## config.mk

```make
export PLATFORM = ihp-sg13g2
export DESIGN_NAME = keypad_scan4x4
export DESIGN_NICKNAME = d
export VERILOG_FILES = /design/src/rtl/keypad_scan4x4_pkg.sv /design/src/rtl/sync2.sv /design/src/rtl/keypad_scan4x4.sv
export SDC_FILE = /design/constraint.sdc
export NUM_CORES = 1
export LEC_CHECK = 0
export ABC_AREA = 0
export BUFFER_PORTS_ARGS = -buffer_cell sg13g2_buf_2
export CAP_MARGIN = 20
export CORE_MARGIN = 20
export CORE_UTILIZATION = 40
export DETAILED_ROUTE_END_ITERATION = 7
export SYNTH_ARGS = -nofsm -noshare
export SYNTH_HDL_FRONTEND = slang
export SYNTH_SLANG_ARGS = --single-unit
```

## constraint.sdc

```tcl
create_clock -name I_CLK -period 2.1 [get_ports I_CLK]
set_input_delay 0.105 -clock I_CLK [delete_from_list [all_inputs] [get_ports I_CLK]]
set_output_delay 0.105 -clock I_CLK [all_outputs]
set_load 0.005 [all_outputs]
```

## src/rtl/keypad_scan4x4_pkg.sv

```systemverilog
// Shared definitions for the column-multiplexed keypad scanner and display driver.
package keypad_scan4x4_pkg;

  // Multiplex slot length shared with the 7-segment driver so both run at the same rate.
  localparam int unsigned SCAN_DIV_DEFAULT = 1953;

  localparam logic [3:0] COL_OFF = 4'b1111;
  localparam logic [3:0][3:0] COL_PATTERNS = {4'b0111, 4'b1011, 4'b1101, 4'b1110};

  function automatic logic [3:0] key_index(input logic [1:0] col, input logic [1:0] row);
    return {col, row};
  endfunction

  // Lowest-numbered set key in a 16-bit map; 0 when the map is empty.
  function automatic logic [3:0] lowest_key(input logic [15:0] map);
    logic [3:0] idx;
    idx = '0;
    for (int c = 3; c >= 0; c--) begin
      for (int r = 3; r >= 0; r--) begin
        if (map[key_index(2'(c), 2'(r))]) idx = key_index(2'(c), 2'(r));
      end
    end
    return idx;
  endfunction

endpackage

```

## src/rtl/sync2.sv

```systemverilog
// Two-flop synchronizer for asynchronous board inputs; reset value is a parameter.
module sync2 #(
  parameter int unsigned WIDTH = 1,
  parameter logic [WIDTH-1:0] RESET_VAL = '0
) (
  input  logic             clk,
  input  logic             rst_n,
  input  logic [WIDTH-1:0] d,
  output logic [WIDTH-1:0] q
);

  logic [WIDTH-1:0] meta;

  always_ff @(posedge clk) begin
    if (!rst_n) begin
      meta <= RESET_VAL;
      q    <= RESET_VAL;
    end else begin
      meta <= d;
      q    <= meta;
    end
  end

endmodule

```

## src/rtl/keypad_scan4x4.sv

```systemverilog
// 4x4 matrix keypad scanner: column strobes, frame assembly, whole-map debounce, press events.
module keypad_scan4x4
  import keypad_scan4x4_pkg::*;
#(
  parameter int unsigned SCAN_DIV = SCAN_DIV_DEFAULT,
  parameter int unsigned DEB_CNT  = 4
) (
  input  logic        I_CLK,
  input  logic        I_RESET_N,
  input  logic [3:0]  I_ROW,
  output logic [3:0]  O_COL,
  output logic [3:0]  O_KEY,
  output logic        O_KEY_VLD,
  output logic [15:0] O_KEYMAP
);

  localparam int unsigned CNT_W = (SCAN_DIV > 1) ? $clog2(SCAN_DIV) : 1;
  localparam int unsigned DEB_W = 4;
  localparam logic [CNT_W-1:0] CNT_LAST = CNT_W'(SCAN_DIV - 1);
  localparam logic [DEB_W-1:0] DEB_LAST = DEB_W'(DEB_CNT - 1);

  logic [CNT_W-1:0] slot_cnt;
  logic [1:0]       col_idx;
  logic [3:0]       row_sync;
  logic [11:0]      asm_bits;
  logic [15:0]      prev_frame;
  logic [DEB_W-1:0] stable_cnt;
  logic             pend_vld;
  logic [3:0]       pend_key;

  logic             tick_c;
  logic             frame_end_c;
  logic             same_c;
  logic             accept_c;
  logic [3:0]       pressed_c;
  logic [15:0]      frame_c;
  logic [15:0]      new_keys_c;
  logic [DEB_W-1:0] stable_nxt_c;

  sync2 #(
    .WIDTH    (4),
    .RESET_VAL(4'hF)
  ) u_row_sync (
    .clk  (I_CLK),
    .rst_n(I_RESET_N),
    .d    (I_ROW),
    .q    (row_sync)
  );

  // Tick/frame decode and debounce decision for the frame completing this cycle.
  always_comb begin
    tick_c       = (slot_cnt == CNT_LAST);
    frame_end_c  = tick_c && (col_idx == 2'd3);
    pressed_c    = ~row_sync;
    frame_c      = {pressed_c, asm_bits};
    same_c       = (frame_c == prev_frame);
    stable_nxt_c = '0;
    if (same_c) begin
      stable_nxt_c = (stable_cnt == DEB_LAST) ? stable_cnt : stable_cnt + DEB_W'(1);
    end
    accept_c     = frame_end_c && same_c && (stable_nxt_c == DEB_LAST);
    new_keys_c   = frame_c & ~O_KEYMAP;
  end

  always_ff @(posedge I_CLK) begin
    if (!I_RESET_N) begin
      slot_cnt   <= '0;
      col_idx    <= '0;
      asm_bits   <= '0;
      prev_frame <= '0;
      stable_cnt <= '0;
      pend_vld   <= 1'b0;
      pend_key   <= '0;
      O_COL      <= COL_OFF;
      O_KEY      <= '0;
      O_KEY_VLD  <= 1'b0;
      O_KEYMAP   <= '0;
    end else begin
      O_COL     <= COL_PATTERNS[col_idx];
      O_KEY_VLD <= pend_vld;
      if (pend_vld) O_KEY <= pend_key;
      pend_vld  <= 1'b0;
      slot_cnt  <= tick_c ? '0 : slot_cnt + CNT_W'(1);

      if (tick_c) begin
        col_idx <= col_idx + 2'd1;
        case (col_idx)
          2'd0:    asm_bits[3:0]  <= pressed_c;
          2'd1:    asm_bits[7:4]  <= pressed_c;
          2'd2:    asm_bits[11:8] <= pressed_c;
          default: ;
        endcase
      end

      // Column 3 is folded straight into frame_c, so the frame is judged on its own tick.
      if (frame_end_c) begin
        prev_frame <= frame_c;
        stable_cnt <= stable_nxt_c;
        if (accept_c) begin
          O_KEYMAP <= frame_c;
          if (|new_keys_c) begin
            pend_vld <= 1'b1;
            pend_key <= lowest_key(new_keys_c);
          end
        end
      end
    end
  end

endmodule

```

==> run_results.csv, run 1 <==
group,metric,value,unit
cells_and_area,ff_latch_area,4066,µm²
placed_design,gp_congestion,0.5006,
placed_design,place_inst,528,
setup_path,startpoint_type,"flop",
cts,cts_resized,0,
setup_path,critPathMaxStageDelay,0.26,ns
timing,skew,0.002945,ns
power,irDropWorstVdd,0.01178,V
route,vias,2971,
setup_path,cp_slowest_cell,"and4_2",
cts,h-tree-depth,4,
setup_path,ff2ff_setup_slack,0.38,ns
floorplan,io_pins,31,
hold_path,hp-start,"u_row_sync.meta[1]",
setup_path,end_kind,"flop",
floorplan,taps,0,
synth,yosysUniqueCellTypes,30,
cells_and_area,layout_common_cells,"83 x dfrbpq_1, 83 x tiehi, 47 x nand2_1",
placed_design,hpwl,9.188,mm
synth,netlist_area,7265,µm²
timing,hold_viol,0,
run,drv_cap,0,
route,viasPerCell,5.277,
cts,cts_tree,"built",
timing,fanout_violations,1,
status,violations,"fanout limit",
cells_and_area,fin_cells,563,
route,wl_per_cell,21.31,µm
floorplan,initial_utilization,0.4206,
floorplan,fp-row-count,34,
timing,rsz0062_at_grt,"no",
global_route,antenna_found_initial,0,
synth,synth_cells,410,
timing,setup_violations,0,
global_route,grt_pass1_wl,19.35,mm
floorplan,fp.dieH,174.8,µm
setup_path,crit_chain,"nor4_2 > and4_2 > and3_1 > nand3_1 > buf_1 > mux2_1 > and2_1",
cells_and_area,drive_gt1_frac,0.08881,
global_route,gr-total-overflow,0,
setup_path,crit_required,2.32,ns
route,wl,12.00,mm
cells_and_area,nets,558,
timing,fin_crit_sh,0.8181,
placed_design,port_buffers,30,
setup_path,worstPathMaxFanout,8,
synth,seq_area_frac_synth,0.5597,
hold_path,hp-class,"reg2reg",
floorplan,die_area,30540,µm²
cells_and_area,syn2layout_area_growth,19.48,%
cts,clkLatencyLatePin,0.34,ns
cells_and_area,fin_util,0.5025,
timing,fmax,582.0,MHz
route,drc,0,
floorplan,die_x,174.8,µm
cells_and_area,n_antenna_cell,0,
hold_path,min_path_cells,1,
cts,clk_path_buf_depth,2,
cts,clkSlewWorstSetupHoldPaths,0.04,ns
timing,period_needed,1.718,ns
route,ant_nets,0,
timing,slew_headroom,0.7984,
route,drtIter0Drc,129,
power,p_per_area,372.2,nW/µm²
setup_path,reg2reg_depth,7,
synth,syn_avg_cell_area,17.72,µm²
floorplan,coreArea,17270,µm²
global_route,grt_pass1_vias,3139,
timing,setup_tns,0,ns
synth,ys_seq_elements,83,
timing,maxSlewViolCount,0,
route,dr.pass1.iters,4,
setup_path,cp.arrival,1.94,ns
cts,cts_sinks,83,
synth,yosys_warnings,1,
cells_and_area,fillers,1035,
global_route,grtUsageTotal,0.05596,
power,p_leak,0.5678,µW
status,status,"finished, violations left",
setup_path,timing_worst_setup_path_type,"reg2reg",
setup_path,regToRegEndpoint,"O_KEYMAP[11]",
setup_path,r2r_start,"slot_cnt[0]",
cells_and_area,multiInputGateArea,2979,µm²
hold_path,hold_end,"u_row_sync.q[1]",
timing,worstMarginPinSlew,0.5056,ns
cts,numCtsBuffers,17,
global_route,grt_max_degree,17,
cts,cts-root-buf,"buf_4",
## metrics by stage
| step | cell area (µm²) | hold WS [ns] | power [µW] | worst slack [ns] |
|---|---|---|---|---|
| 4_1_cts | 8680 | 0.2702 | 3260 | 0.3634 |
| 2_1_floorplan | 7860 | 0.2018 | 2205 | 0.6484 |
| 5_1_grt | 8680 | 0.2644 | 3334 | 0.2592 |
| 3_5_place_dp | 8136 | 0.2591 | 2226 | 0.3836 |
| 3_3_place_gp | 8136 | 0.2545 | 2224 | 0.4379 |
| 6_report | 8680 | 0.2644 | 3231 | 0.3819 |
## layer usage
metal,vias up,wire length (µm),track usage
Metal4,0,155,0
Metal2,1296,6330,0.1342
Metal1,1648,-,-
Metal3,27,5510,0.09409
Metal5,-,0,0
## logic make-up after synthesis
kind of cell    count (synthesis)  share of synthesized area
other cells                     1                  0.0009990
simple gates                  217                     0.2622
buf+inv                        26                    0.02922
compound gates                 38                    0.04945
xor+xnor                       28                    0.05594
mux                            17                    0.04246
flops                          83                     0.5597
## sequential cells by signal (all words and copies together), names as in the netlist, 11 cells and up
name	count
asm_bits	12
slot_cnt	11
prev_frame	16
O_KEYMAP	16
## worst max-delay path by stage
stage                 from            to  slack, ns  cells after the start
2_1_floorplan  slot_cnt[0]  O_KEYMAP[11]       0.65                      9
3_3_place_gp   slot_cnt[0]   O_KEYMAP[6]       0.44                      7
3_5_place_dp   slot_cnt[0]   O_KEYMAP[7]       0.38                      7
4_1_cts        slot_cnt[0]   O_KEYMAP[7]       0.36                      7
5_1_grt        slot_cnt[0]   O_KEYMAP[7]       0.26                      7
6_report       slot_cnt[0]  O_KEYMAP[11]       0.38                      7
## report_power, final
part	total, µW	internal [µW]	switching (µW)
sequential	2130	2130	6.46
clock	1020	593	426
combinational	78.1	26.6	51.4
total	3230	2750	484
## worst max-delay path: cells and delay by family (launching register included)
kind	cells	cell delay, ns
buffers and inverters	1	0.22
muxes	1	0.18
and+or+nand+nor	5	0.98
DFF	1	0.22
## what timing repair did
item,CTS,global route
hold buffers,5,0
endpoints found under the hold margin,5,0
setup buffers,0,0
## synthesized netlist by cell type (all sizes together)
library cell	count	area share
inv	9	0.0067
or4	1	0.0020
and4	2	0.0042
buf	17	0.022
mux2	17	0.042
dfrbpq	83	0.56
nor2	44	0.044
or2	5	0.0062
a21oi	29	0.036
nand3b	2	0.0035
and2	28	0.035
nand2	47	0.047
nor2b	14	0.017
nor4	7	0.013
xnor2	18	0.036
nand4	9	0.013
nand3	13	0.016
nor3	16	0.020
or3	2	0.0035
tiehi	1	0.0010
a21o	1	0.0017
a221oi	2	0.0040
nand2b	22	0.027
xor2	10	0.020
o21ai	6	0.0075
and3	5	0.0087
## final cells by class
cell class / count / share of cell area
clock inverter: 13 / 0.008152
multi-input combinational: 300 / 0.3432
tie: 83 / 0.06940
sequential: 83 / 0.4684
timing repair buffer: 58 / 0.05999
inverter: 9 / 0.005644
clock buffer: 17 / 0.04515
No activity file was read; power rests on OpenSTA's default activity.
==> inputs of run 2 (changes only) <==
==> constraint.sdc (replaced) <==
create_clock -name I_CLK -period 1.65 [get_ports I_CLK]
set_input_delay 0.0825 -clock I_CLK [delete_from_list [all_inputs] [get_ports I_CLK]]
set_output_delay 0.0825 -clock I_CLK [all_outputs]
set_load 0.005 [all_outputs]
==> run 2 against run 1 <==
Net effect: critical path depth increased by 1; the run still ends with fanout limit unresolved; power increased by 27%; wire length increased by 1.7%; count of clock-buffer cells in the layout unchanged; die area unchanged; utilization increased by 0.87 points; first-iteration DRC count decreased by 10%; highest routed layer is now Metal5; hold slack got worse by 0.23 ns; register-to-register slack got worse by 0.28 ns; sequential cell count unchanged.
==> run_results.csv, run 2 (same netlist as run 1, synthesis figures left out) <==
group,metric,value,unit
setup_path,timing_worst_setup_path_type,"reg2reg",
global_route,grt_pass1_wl,19.45,mm
floorplan,taps,0,
route,viasPerCell,5.167,
cts,clkSlewWorstSetupHoldPaths,0.04,ns
setup_path,crit_required,1.87,ns
cts,cts_setup_buffers,0,
global_route,antenna_found_initial,0,
setup_path,worst-path-buf-inv,2,
setup_path,critPathMaxStageDelay,0.26,ns
global_route,grt_pass1_vias,3138,
setup_path,cp_slowest_cell,"and4_2",
timing,worstMarginPinSlew,0.3498,ns
hold_path,hp-class,"in2reg",
cts,numCtsBuffers,17,
route,drtIter0Drc,116,
timing,skew,0.006785,ns
route,vias,3002,
timing,setup_tns,0,ns
setup_path,startpoint_type,"flop",
cts,cts-root-buf,"buf_4",
timing,fanout_violations,1,
placed_design,placed_area,8299,µm²
cts,clk_path_buf_depth,2,
route,wl_per_cell,21.00,µm
cells_and_area,largestRegisters,"O_KEYMAP (16), prev_frame (16), asm_bits (12)",
floorplan,fp.dieH,174.8,µm
placed_design,place_inst,547,
global_route,gr-total-overflow,0,
timing,fin_crit_sh,0.9374,
cells_and_area,fin_util,0.5112,
placed_design,hpwl,9.512,mm
power,irDropWorstVdd,0.004634,V
setup_path,reg2reg_depth,8,
route,wl,12.20,mm
floorplan,die_x,174.8,µm
cts,h-tree-depth,4,
timing,rsz0062_at_grt,"no",
floorplan,fp-row-count,34,
route,ant_nets,0,
cells_and_area,syn2layout_area_growth,21.55,%
route,dr.pass1.iters,4,
hold_path,min_path_cells,3,
setup_path,path_depth,8,
setup_path,crit_family,"simple AND/OR/NAND/NOR gates",
setup_path,worstPathMaxFanout,8,
timing,period_needed,1.547,ns
cts,cts_sinks,83,
cts,clkLatencyLatePin,0.33,ns
timing,setup_violations,0,
timing,maxSlewViolCount,0,
global_route,grtUsageTotal,0.05548,
route,wl_metal3,5.562,mm
power,p_leak,0.5538,µW
cells_and_area,layout_common_cells,"83 x dfrbpq_1, 83 x tiehi, 47 x nand2_1",
setup_path,crit_chain,"nor4_2 > and4_2 > and3_1 > nand3_1 > buf_4 > buf_8 > mux2_1 > and2_1",
status,violations,"fanout limit",
floorplan,die_area,30540,µm²
timing,hold_viol,0,
setup_path,end_kind,"flop",
floorplan,coreArea,17270,µm²
floorplan,initial_utilization,0.4206,
route,dr_wl_metal4,170,µm
global_route,grt_max_degree,17,
route,wl_metal2,6.465,mm
route,drc,0,
placed_design,gp_congestion,0.5000,
cells_and_area,n_antenna_cell,0,
cells_and_area,fin_cells,581,
run,drv_cap,0,
cells_and_area,final_area,8831,µm²
timing,slew_headroom,0.8605,
timing,fmax,646.5,MHz
status,status,"finished, violations left",
cts,cts_tree,"built",
cells_and_area,drive_gt1_frac,0.09466,
setup_path,cp.arrival,1.76,ns
floorplan,io_pins,31,
power,p_per_area,464.8,nW/µm²
cells_and_area,nets,576,
placed_design,port_buffers,30,
-- run 2: cell types whose count changed in the layout (fill, tap and decap cells not counted) --
cell	delta
buf_8	+1
dlygate4sd3_1	-1
buf_1	+14
buf_2	+3
buf_4	+1
-- run 2: repair_timing --
action | 4_1_cts | 5_1_grt
hold buffers | 4 | 0
setup endpoints to repair | 0 | 7
resized for setup | 0 | 2
endpoints found under the hold margin | 4 | 0
-- run 2: power breakdown --
| group | internal, µW | total (µW) | switching [µW] |
|---|---|---|---|
| registers | 2710 | 2710 | 7.01 |
| logic | 33.8 | 102 | 67.6 |
| clock network | 754 | 1290 | 535 |
-- run 2: through the flow --
step                      setup WS, ns  hold slack, ns  total power, µW
after CTS                      0.07434         0.02256             4141
final                           0.1032         0.03121             4105
after floorplan                 0.1984          0.1793             2807
after detailed placement       0.09979          0.2455             2836
after global routing           0.02192         0.01599             4226
after global placement          0.1548          0.2420             2834
-- run 2: worst paths after layout --
| kind | start | to | slack, ns |
|---|---|---|---|
| worst max register to register | slot_cnt[0] | O_KEYMAP[9] | 0.10 |
| worst max-delay path | slot_cnt[0] | O_KEYMAP[9] | 0.10 |
| worst min-delay path | I_RESET_N | asm_bits[3] | 0.03 |
| worst min register to register | u_row_sync.meta[2] | u_row_sync.q[2] | 0.27 |
-- run 2: final cells by class --
cell class / count / area [µm²]
repair buffers: 76 / 671.3
tie cells: 83 / 602.4
fillers: 1039 / 8442
multi-input cells: 300 / 2979
inverters: 9 / 48.99
clock buffers: 17 / 391.9
clock inverters: 13 / 70.76
flip-flops and latches: 83 / 4066
-- run 2: routing by layer --
| layer | GRT usage | share of wire |
|---|---|---|
| Metal2 | 0.1357 | 0.53 |
| Metal4 | 0 | 0.014 |
| Metal3 | 0.09126 | 0.46 |
| Metal5 | 0 | 0.00016 |
-- run 2: worst reg2reg max path, delay by kind of cell (launching register included) --
kind	cells	stage delay (ns)
and+or+nand+nor	5	0.87
buffers and inverters	2	0.21
DFF	1	0.22
muxes	1	0.13
